===== src/rtl/fifo_arb_pkg.sv =====
// Shared definitions for the round-robin FIFO write arbiter.
// Holds the default sizing and the rotate-and-pick search used by rr_pick.
package fifo_arb_pkg;

  // Default number of write requesters and FIFO word width
  localparam int NUM_REQ_DEFAULT = 4;
  localparam int DATA_W_DEFAULT  = 8;
  localparam int ID_W_DEFAULT    = $clog2(NUM_REQ_DEFAULT);

  // Widest requester vector the search function has to handle
  localparam int MAX_REQ = 8;

  typedef logic [MAX_REQ-1:0] req_vec_t;

  // Rotate the request vector so the search begins at 'start', then return
  // the first set index going upward with wrap, or -1 when nothing is set.
  // Only the low 'num_req' bits of 'eligible' are considered.
  function automatic int rr_rotate_pick(input req_vec_t eligible,
                                        input int       start,
                                        input int       num_req);
    int chosen;
    int cand;
    chosen = -1;
    for (int off = 0; off < MAX_REQ; off++) begin
      cand = (start + off) % num_req;
      if ((off < num_req) && (chosen < 0) && eligible[cand[2:0]]) begin
        chosen = cand;
      end
    end
    return chosen;
  endfunction

endpackage


===== src/rtl/fifo_wr_arb_rr_pick.sv =====
// Combinational round-robin picker: finds the first eligible requester at or
// above the start index, wrapping around the top of the vector.
module rr_pick
  import fifo_arb_pkg::*;
#(
  parameter int NUM_REQ = NUM_REQ_DEFAULT,
  parameter int ID_W    = $clog2(NUM_REQ)
) (
  input  logic [NUM_REQ-1:0] eligible,
  input  logic [ID_W-1:0]    start,
  output logic               found,
  output logic [ID_W-1:0]    index
);

  int chosen;

  // Search the eligible set from the start index and report the winner
  always_comb begin
    chosen = rr_rotate_pick(MAX_REQ'(eligible), int'(start), NUM_REQ);
    found  = (chosen >= 0);
    index  = found ? ID_W'(chosen) : '0;
  end

endmodule


===== src/rtl/fifo_wr_arb.sv =====
// Round-robin write arbiter in front of a shared synchronous FIFO.
// Each cycle one eligible requester may be chosen; the resulting write strobe,
// data, ack pulse and grant id all appear from flops one cycle later.
module fifo_wr_arb
  import fifo_arb_pkg::*;
#(
  parameter  int NUM_REQ = NUM_REQ_DEFAULT,
  parameter  int DATA_W  = DATA_W_DEFAULT,
  localparam int ID_W    = $clog2(NUM_REQ)
) (
  input  logic                      clk_i,
  input  logic                      rst_i,
  input  logic [NUM_REQ-1:0]        req_i,
  input  logic [NUM_REQ*DATA_W-1:0] data_i,
  input  logic                      fifo_full_i,
  input  logic                      fifo_afull_i,
  output logic                      fifo_wr_en_o,
  output logic [DATA_W-1:0]         fifo_wr_data_o,
  output logic [NUM_REQ-1:0]        ack_o,
  output logic [ID_W-1:0]           grant_id_o,
  output logic                      busy_o
);

  logic [NUM_REQ-1:0] eligible;
  logic [ID_W-1:0]    last_grant;
  logic [ID_W-1:0]    start_idx;
  logic               pick_found;
  logic [ID_W-1:0]    pick_idx;
  logic               fifo_blocked;
  logic               issue;
  logic [NUM_REQ-1:0] next_ack;
  logic [DATA_W-1:0]  next_data;

  // A requester that is being acked right now still holds req_i high with
  // its old word, so it must sit out this cycle's arbitration.  The FIFO is
  // treated as unable to take another word when it is full, or when it is
  // almost full and the write currently on the bus will use the last slot.
  always_comb begin
    eligible     = req_i & ~ack_o;
    fifo_blocked = fifo_full_i | (fifo_wr_en_o & fifo_afull_i);
    start_idx    = (last_grant == ID_W'(NUM_REQ - 1)) ? '0 : last_grant + 1'b1;
  end

  rr_pick #(
    .NUM_REQ (NUM_REQ),
    .ID_W    (ID_W)
  ) u_rr_pick (
    .eligible (eligible),
    .start    (start_idx),
    .found    (pick_found),
    .index    (pick_idx)
  );

  // Turn the picked index into the one-hot ack and the selected data word
  always_comb begin
    issue     = pick_found & ~fifo_blocked;
    next_ack  = '0;
    next_data = '0;
    for (int k = 0; k < NUM_REQ; k++) begin
      if (pick_idx == ID_W'(k)) begin
        next_ack[k] = issue;
        next_data   = data_i[k*DATA_W +: DATA_W];
      end
    end
  end

  // Register the decision; data, grant id and round-robin pointer only move
  // when a write is actually issued
  always_ff @(posedge clk_i) begin
    if (rst_i) begin
      fifo_wr_en_o   <= 1'b0;
      fifo_wr_data_o <= '0;
      ack_o          <= '0;
      grant_id_o     <= '0;
      busy_o         <= 1'b0;
      last_grant     <= ID_W'(NUM_REQ - 1);
    end else begin
      fifo_wr_en_o <= issue;
      ack_o        <= next_ack;
      busy_o       <= |eligible;
      if (issue) begin
        fifo_wr_data_o <= next_data;
        grant_id_o     <= pick_idx;
        last_grant     <= pick_idx;
      end
    end
  end

endmodule


===== config.mk =====
export PLATFORM = asap7
export DESIGN_NAME = fifo_wr_arb
export DESIGN_NICKNAME = d
export VERILOG_FILES = /design/src/rtl/fifo_arb_pkg.sv /design/src/rtl/fifo_wr_arb_rr_pick.sv /design/src/rtl/fifo_wr_arb.sv
export SDC_FILE = /design/constraint.sdc
export NUM_CORES = 1
export LEC_CHECK = 0
export ABC_AREA = 1
export BUFFER_PORTS_ARGS = -buffer_cell BUFx2_ASAP7_75t_R
export CORE_ASPECT_RATIO = 0.7
export CORE_UTILIZATION = 48
export CORNER = BC
export DETAILED_ROUTE_END_ITERATION = 6
export PLACE_DENSITY = 0.76
export SLEW_MARGIN = 5
export SYNTH_ARGS = -nofsm -noshare
export SYNTH_HDL_FRONTEND = slang
export SYNTH_HIERARCHICAL = 1
export SYNTH_MINIMUM_KEEP_SIZE = 0
export SYNTH_SLANG_ARGS = --single-unit

===== constraint.sdc =====
# times in ps, capacitances in fF
create_clock -name clk_i -period 280 [get_ports clk_i]
set_input_delay 42 -clock clk_i [delete_from_list [all_inputs] [get_ports clk_i]]
set_output_delay 42 -clock clk_i [all_outputs]
set_load 2 [all_outputs]

Word-level counts from Yosys, hierarchy flattened
Cells that the tools add are included.
Storage, ports and cells
  register bits after elaboration: 18
  word-level logic and storage cells: 68
Cells by class
  reductions and logical operators: 12
  add/sub/neg operators: 4
  bitwise gates (word level): 13
  multiplexer cells: 18
  equal/unequal tests: 4
  $lt $le $gt $ge: 8
Operator list (number)
  $mux W32: 4
  $lt A32 B1 Y1 const B: 3
  $ge A32 B1 Y1 const B: 1
  $mux W8: 4
  $reduce_or A2 Y1: 7
  $lt A3 B4 Y1 const B: 3
  $bmux W1 S3: 3
  $eq A2 B2 Y1 const B: 3
  $not A1 Y1: 5
  $add A2 B1 Y2 const B: 2
  $add A2 B2 Y2 const B: 2
  $and A4 B4 Y4: 1
  $lt A2 B4 Y1 const B: 1
  $mux W1: 4
  $mux W2: 2
  $not A4 Y4: 1
  $reduce_or A4 Y1: 1
  $and A1 B1 Y1 const A: 3
  $logic_and A1 B1 Y1: 3
  $and A1 B1 Y1: 2
  $bmux W1 S2: 1
  $eq A2 B1 Y1 const B: 1
  $logic_not A2 Y1: 1
  $or A1 B1 Y1: 1

Longest topological paths before layout
Gate-level depths: netlist of run 1.
  depth in word-level cells: 22
  gate-level depth with buffers: 14
  depth with buffers taken out: 13

Modules after synthesis
The synthesis of run 1 kept the hierarchy.
Modules (own cells, without submodules)
  fifo_wr_arb: cells each 159, area each 18.794 um^2, instances 1
  rr_pick: cells each 59, area each 5.978 um^2, instances 1

Worst setup path after synthesis of run 1
No wires, ideal clock.
  path type: register to register
  from: reg last_grant[0]
  to: reg last_grant[1]
  path slack: 12.6 ps
  data arrival time: 252.1 ps
  library setup time: 15.4 ps
  stages on the path, launching flop included: 13
  required time: 264.6 ps
  cell sequence: DFFHQNx1 > XOR2x2 > BUFx3 > INVx2 > AOI21x1 > NOR2x1 > NAND2x1 > NAND2x1 > AOI21x1 > BUFx6f > INVx4 > OR3x2 > NAND2x2
On the way
  word-level cells in the longest chain between the ends: 17
  elaborated cells between the ends (all ways): 33
RTL lines
  start, declared: line fifo_wr_arb.sv:25  | logic [ID_W-1:0] last_grant;
  start signal, assigned: line fifo_wr_arb.sv:76  | last_grant <= ID_W'(NUM_REQ - 1);
  start signal, assigned: line fifo_wr_arb.sv:84  | last_grant <= pick_idx;
  $add A2 B1 Y2 or $eq A2 B2 Y1 (tied branches): line fifo_wr_arb.sv:41  | start_idx = (last_grant == ID_W'(NUM_REQ - 1)) ? '0 : last_grant + 1'b1;
  $mux W2 *: line fifo_wr_arb.sv:41
  named net start_idx[1]: line fifo_wr_arb.sv:26  | logic [ID_W-1:0] start_idx;
  branches (longest 12 deep; another with $lt A32 B1 Y1)
  $mux W32 *: line fifo_arb_pkg.sv:26  | if ((off < num_req) && (chosen < 0) && eligible[cand[2:0]]) begin
  $ge A32 B1 Y1: line fifo_wr_arb_rr_pick.sv:20  | found = (chosen >= 0);
  $mux W2 *: line fifo_wr_arb_rr_pick.sv:21  | index = found ? ID_W'(chosen) : '0;
  named net pick_idx[1]: line fifo_wr_arb.sv:28  | logic [ID_W-1:0] pick_idx;
Mark *: on every way through the listed nets, which the timed path passes. The select of a mux whose other input is x is not followed.
A chain may end at the register's enable or synchronous reset.

Worst setup path after layout of run 1
  from: reg last_grant[0]
  to: reg fifo_wr_data_o[7]
On the way
  word-level cells in the longest chain between the ends: 22
  elaborated cells between the ends (all ways): 41
RTL lines
  $add A2 B1 Y2 or $eq A2 B2 Y1 (tied branches): line fifo_wr_arb.sv:41
  $mux W2 *: line fifo_wr_arb.sv:41
  branches (longest 12 deep; another with $lt A32 B1 Y1)
  $mux W32 *: line fifo_arb_pkg.sv:26
  $ge A32 B1 Y1: line fifo_wr_arb_rr_pick.sv:20
  $mux W2 *: line fifo_wr_arb_rr_pick.sv:21
  named net pick_idx[0]: line fifo_wr_arb.sv:28
  $logic_not A2 Y1: line fifo_wr_arb.sv:60  | if (pick_idx == ID_W'(k)) begin
  $mux W8 (3 in a row): line fifo_wr_arb.sv:60
  $mux W8 *: line fifo_wr_arb.sv:60
  end signal, assigned: line fifo_wr_arb.sv:82  | fifo_wr_data_o <= next_data;
  end, declared: line fifo_wr_arb.sv:18  | output logic [DATA_W-1:0] fifo_wr_data_o,
Marked as above.

==> results of run 1 <==
==> registers in the layout (all words and copies together) (netlist names) <==
name,count
ack_o,4
fifo_wr_en_o,1
busy_o,1
fifo_wr_data_o,8
last_grant,2
grant_id_o,2
==> placed cells by master, fill, tap and decap left out, drive strengths merged <==
cell type	count
XNOR2	1
DFFHQN	18
NAND2	49
AOI21	19
OR2	1
BUF	65
AND3	17
AND2	9
NAND3	9
OR3	2
INV	32
OAI21	13
AO21	2
NOR2	33
OA21	1
XOR2	2
==> worst max-delay path, delay by kind of cell (launching register included) <==
kind / cells / cell delay [ps]
flip-flops: 1 / 46
AND/OR/NAND/NOR: 6 / 94
buffers and inverters: 4 / 77
AO/OA/AOI/OAI: 3 / 32
==> where the power goes <==
| part | switching [mW] | total, mW | internal (mW) |
|---|---|---|---|
| clock | 0.0312 | 0.0544 | 0.0231 |
| combinational | 0.540 | 0.842 | 0.302 |
| sequential | 0.0216 | 0.174 | 0.152 |
| total | 0.593 | 1.07 | 0.477 |
==> layer usage <==
layer	track usage	wire length [um]	vias to the layer above
M1	-	-	782
M2	0.169	196	931
M3	0.114	187	107
M4	0.0378	62	31
M5	0.0265	25	0
M6	0	0	0
M7	0	0	-
==> worst paths after layout <==
kind / end / slack, ps / cells after the start / from
min: grant_id_o[1] / 21 / 2 / rst_i
min reg2reg: fifo_wr_data_o[3] / 47 / 3 / fifo_wr_data_o[3]
max reg2reg: fifo_wr_data_o[7] / 17 / 13 / last_grant[0]
max: fifo_wr_data_o[7] / 17 / 13 / last_grant[0]
==> layout make-up <==
cell class	count	area, um^2
fill	292	19.1
inverter	32	1.55
timing repair buffer	61	4.59
multi-input combinational	158	16.4
sequential	18	5.25
tap	42	1.22
clock buffer	4	0.335
==> logic make-up after synthesis <==
group,Yosys count,synth area share
xor+xnor,3,0.0206
simple gates,120,0.478
buf+inv,42,0.128
compound gates,35,0.162
flops,18,0.212
==> metrics by stage <==
step / total power, mW / area [um^2]
global route: 1.11 / 29.3
global placement: 1.02 / 29.0
floorplan: 0.987 / 24.8
finish: 1.07 / 29.3
CTS: 1.08 / 29.3
detailed placement: 1.02 / 29.0
==> flow_metrics.env, run 1 <==
export IMPL_grt_pass1_vias=1815
export IMPL_gp_congestion=0.523
export IMPL_final_nets=314
export IMPL_max_slew_worst_pin_slew_ps=79.4
export IMPL_drive_gt1_frac=0.348
export IMPL_cts_tree="done"
export IMPL_syn_to_final_growth_pct=18.3
export IMPL_synth_cell_types=27
export IMPL_core_area_um2=48.4
export IMPL_slowest_stage="DFFHQNx1"
export IMPL_h_tree_depth=1
export IMPL_drtAntennaViolNets=0
export IMPL_crit_type="flip-flop to flip-flop"
export IMPL_hold_viol=0
export IMPL_die_area_um2=84.8
export IMPL_wl_um=471
export IMPL_synth_common_cells="NAND2x1, NOR2x1, INVx1, AOI21x1, DFFHQNx1"
export IMPL_numCtsBuffers=3
export IMPL_drc=0
export IMPL_clock_sinks=18
export IMPL_worstPathMaxFanout=12
export IMPL_postCtsSetupBuffers=0
export IMPL_grt_max_degree=14
export IMPL_synth_top_cell_by_area="DFFHQNx1"
export IMPL_grt_remaining_overflow=0
export IMPL_yosys_area_top_type_share=0.212
export IMPL_min_period_ps=263
export IMPL_clkTransAtPathRegs_ps=23
export IMPL_final_core_util=0.606
export IMPL_irDropWorstVdd_mv=13.0
export IMPL_setup_viol=0
export IMPL_dp_cells=311
export IMPL_cp_cell_sequence="BUFx6f -> INVx2 -> NAND2x1 -> AOI21x1 -> INVx1 -> NAND2x1 -> AOI21x1 -> NAND2x1 -> NAND2x2 -> BUFx3 -> AND3x1 -> NOR2x1 -> AOI21x1"
export IMPL_setup_slack_ps=17.3
export IMPL_vias=1851
export IMPL_drtPass1Iterations=3
export IMPL_cts_hold_buf=0
export IMPL_synthCells=218
export IMPL_post_cts_resized=0
export IMPL_synth_seq_area_share=0.212
export IMPL_start_kind="flip-flop"
export IMPL_dp_hpwl_um=411
export IMPL_hold_path_class="primary input to flip-flop"
export IMPL_cp_required_ps=306
export IMPL_async_reset_ff_frac=0
export IMPL_cts_root_buf="BUFx2"
export IMPL_rsz0062_at_grt="false"
export IMPL_slew_viol_final=0
export IMPL_io_buffers=55
export IMPL_fin_tns_setup_ps=0
export IMPL_fmax_mhz=3810
export IMPL_start_util=0.512
export IMPL_insertion_delay_ps=33
export IMPL_vias_per_cell=5.88
export IMPL_pin_count=56
export IMPL_avgSynthCellArea_um2=0.114
export IMPL_synth_seq_cells=18
export IMPL_drtIter0Drc=17
export IMPL_cp_data_arrival_time_ps=288
export IMPL_die_h_um=8.01
export IMPL_outcome="complete, no violations"
export IMPL_fin_cells=315
export IMPL_grt_pass1_wl_um=779
export IMPL_p_leak_nw=18.3
export IMPL_yosys_top_cells_area="DFFHQNx1, NAND2x1, NOR2x1"
export IMPL_endpoint_kind="flip-flop"
export IMPL_yosysWarnings=33
export IMPL_holdWs_ps=21.3
export IMPL_slowest_delay_ps=46
export IMPL_syn_area_um2=24.8
export IMPL_die_w_um=10.6
export IMPL_slew_headroom=0.752
export IMPL_power_density_mw_per_mm2=36500
export IMPL_maxCapViolations=0
export IMPL_place_ws_ps=18.7
export IMPL_rows=21
export IMPL_grt_usage=0.0700
export IMPL_finClkSkew_ps=2.11
export IMPL_finalCritPeriodShare=0.938
export IMPL_synth_most_common_cell="NAND2x1"
export IMPL_synthFlopType="DFFHQNx1"
export IMPL_diodes=0
export IMPL_routedWlPerCell_um=1.50
export IMPL_clockBufferDepth=2
export IMPL_syn_num_nets=258
Power figures use the tool's default switching activity.
==> run 2, diff against run 1 <==
Settings changed: GPL_TIMING_DRIVEN set to 0.
==> run 2 against run 1 <==
Compared with the run above:
- combinational power is 10% higher
- power is 8.2% higher
- sequential power barely moved
- clock-buffer cell count stayed put
- first-iteration DRC count fell by 5.9%
- global-route usage fell by 0.17 points
- sequential share of layout area shrank 0.63 points
==> flow_metrics.env, run 2 (synthesized netlist as in run 1, its figures left out) <==
export IMPL_outcome="complete, no violations"
export IMPL_maxCapViolations=0
export IMPL_drtIter0Drc=16
export IMPL_numCtsBuffers=3
export IMPL_pin_count=56
export IMPL_setup_viol=0
export IMPL_start_util=0.512
export IMPL_mostFrequentLayoutCell="BUFx2"
export IMPL_cp_data_arrival_time_ps=295
export IMPL_cts_root_buf="BUFx2"
export IMPL_gp_congestion=0.515
export IMPL_final_nets=319
export IMPL_r2r_start="last_grant[0]"
export IMPL_syn_to_final_growth_pct=23.0
export IMPL_critPathCapture="fifo_wr_data_o[0]"
export IMPL_wl_um=460
export IMPL_insertion_delay_ps=33
export IMPL_p_total_mw=1.16
export IMPL_worst_r2r_setup_slack_ps=11
export IMPL_irDropWorstVdd_mv=12.9
export IMPL_power_density_mw_per_mm2=38000
export IMPL_core_area_um2=48.4
export IMPL_die_h_um=8.01
export IMPL_n_fill_cell=299
export IMPL_slew_headroom=0.878
export IMPL_grt_pass1_wl_um=759
export IMPL_slowest_delay_ps=48
export IMPL_rr_worst_depth=14
export IMPL_grt_remaining_overflow=0
export IMPL_drtPass1Iterations=2
export IMPL_cp_common_cell="AOI21x1"
export IMPL_final_cell_mix="BUFx2, NAND2x1, NOR2x1, INVx1, AOI21x1"
export IMPL_clock_sinks=18
export IMPL_fmax_mhz=3710
export IMPL_dp_hpwl_um=395
export IMPL_diodes=0
export IMPL_routedWlPerCell_um=1.44
export IMPL_cts_tree="done"
export IMPL_clkTransAtPathRegs_ps=23
export IMPL_die_w_um=10.6
export IMPL_rows=21
export IMPL_cp_required_ps=306
export IMPL_drc=0
export IMPL_place_ws_ps=-4.52
export IMPL_worstPathMaxFanout=10
export IMPL_die_area_um2=84.8
export IMPL_grt_pass1_vias=1741
export IMPL_cp_startpoint="last_grant[0]"
export IMPL_slowest_stage="DFFHQNx2"
export IMPL_start_kind="flip-flop"
export IMPL_h_tree_depth=1
export IMPL_reg_top3="fifo_wr_data_o (8), ack_o (4)"
export IMPL_endpoint_kind="flip-flop"
export IMPL_grt_usage=0.0683
export IMPL_vias=1803
export IMPL_rsz0062_at_grt="false"
export IMPL_io_buffers=54
export IMPL_vias_per_cell=5.63
export IMPL_finalCritPeriodShare=0.962
export IMPL_largest_reg_flops=8
export IMPL_fin_tns_setup_ps=0
export IMPL_r2r_end="fifo_wr_data_o[0]"
export IMPL_p_leak_nw=19.4
export IMPL_setup_slack_ps=10.7
export IMPL_drtAntennaViolNets=0
export IMPL_hold_viol=0
export IMPL_grt_max_degree=11
export IMPL_min_period_ps=269
export IMPL_slew_viol_final=0
export IMPL_crit_type="flip-flop to flip-flop"
export IMPL_clockBufferDepth=2
export IMPL_finClkSkew_ps=2.49
export IMPL_regMostFlops="fifo_wr_data_o"
export IMPL_hold_path_class="primary input to flip-flop"
export IMPL_drive_gt1_frac=0.363
export IMPL_max_slew_worst_pin_slew_ps=39.1
export IMPL_cp_cell_sequence="XOR2x2 -> BUFx3 -> INVx2 -> AOI21x1 -> INVx1 -> NAND2x1 -> AOI21x1 -> NAND2x1 -> NAND2x2 -> BUFx12f -> INVx3 -> AND3x1 -> NOR2x1 -> AOI21x1"
[run 2: layout make-up]
type,count,area (um^2),share of cell area
inverters,32,1.55,0.0507
clock buffers,4,0.335,0.0110
flip-flops and latches,18,5.26,0.173
repair buffers,56,4.11,0.135
multi-input cells,158,16.4,0.537
plain buffers,10,1.62,0.0531
well taps,42,1.22,0.0402
[run 2: what timing repair did]
item,CTS,global route
pin swaps,0,2
endpoints found under the hold margin,0,0
resized for setup,1,0
cloned,0,0
hold buffers,0,0
setup buffers,0,2
setup endpoints to repair,6,10
[run 2: routing by layer]
layer | wire, um | GRT usage | vias up
M7 | 0 | 0 | -
M6 | 0 | 0 | 0
M5 | 24 | 0.0265 | 0
M4 | 55 | 0.0363 | 27
M3 | 185 | 0.108 | 101
M2 | 193 | 0.168 | 884
M1 | - | - | 791
[run 2: worst max-delay path, delay by kind of cell, from the launching register on]
family	cells	cell delay [ps]
buffers and inverters	5	76
and+or+nand+nor	5	70
DFF	1	48
AOI/OAI and AO/OA	3	34
xor gates and xnor gates	1	27
[run 2: metrics by stage]
step / cell area (um^2) / instances / hold slack, ps / util
floorplan: 24.8 / 218 / 45.3 / -
global placement: 29.9 / 314 / 46.3 / 0.619
detailed placement: 29.9 / 314 / 46.3 / 0.619
CTS: 30.3 / 318 / 21.1 / 0.626
global route: 30.5 / 320 / 20.5 / 0.630
finish: 30.5 / 320 / 21.4 / 0.630
[run 2: worst min-delay path by stage]
stage,to,slack [ps],depth (start not counted),from
floorplan,fifo_wr_data_o[0],45,3,fifo_wr_data_o[0]
global placement,fifo_wr_data_o[2],46,3,fifo_wr_data_o[2]
detailed placement,fifo_wr_data_o[1],46,3,fifo_wr_data_o[1]
CTS,grant_id_o[0],21,2,rst_i
global route,grant_id_o[0],20,2,rst_i
finish,grant_id_o[1],21,2,rst_i
[run 2: power breakdown]
part           internal, mW  leakage [nW]  switching (mW)
sequential            0.153          2.88          0.0213
clock                0.0231         0.217          0.0305
combinational         0.374          16.3           0.556
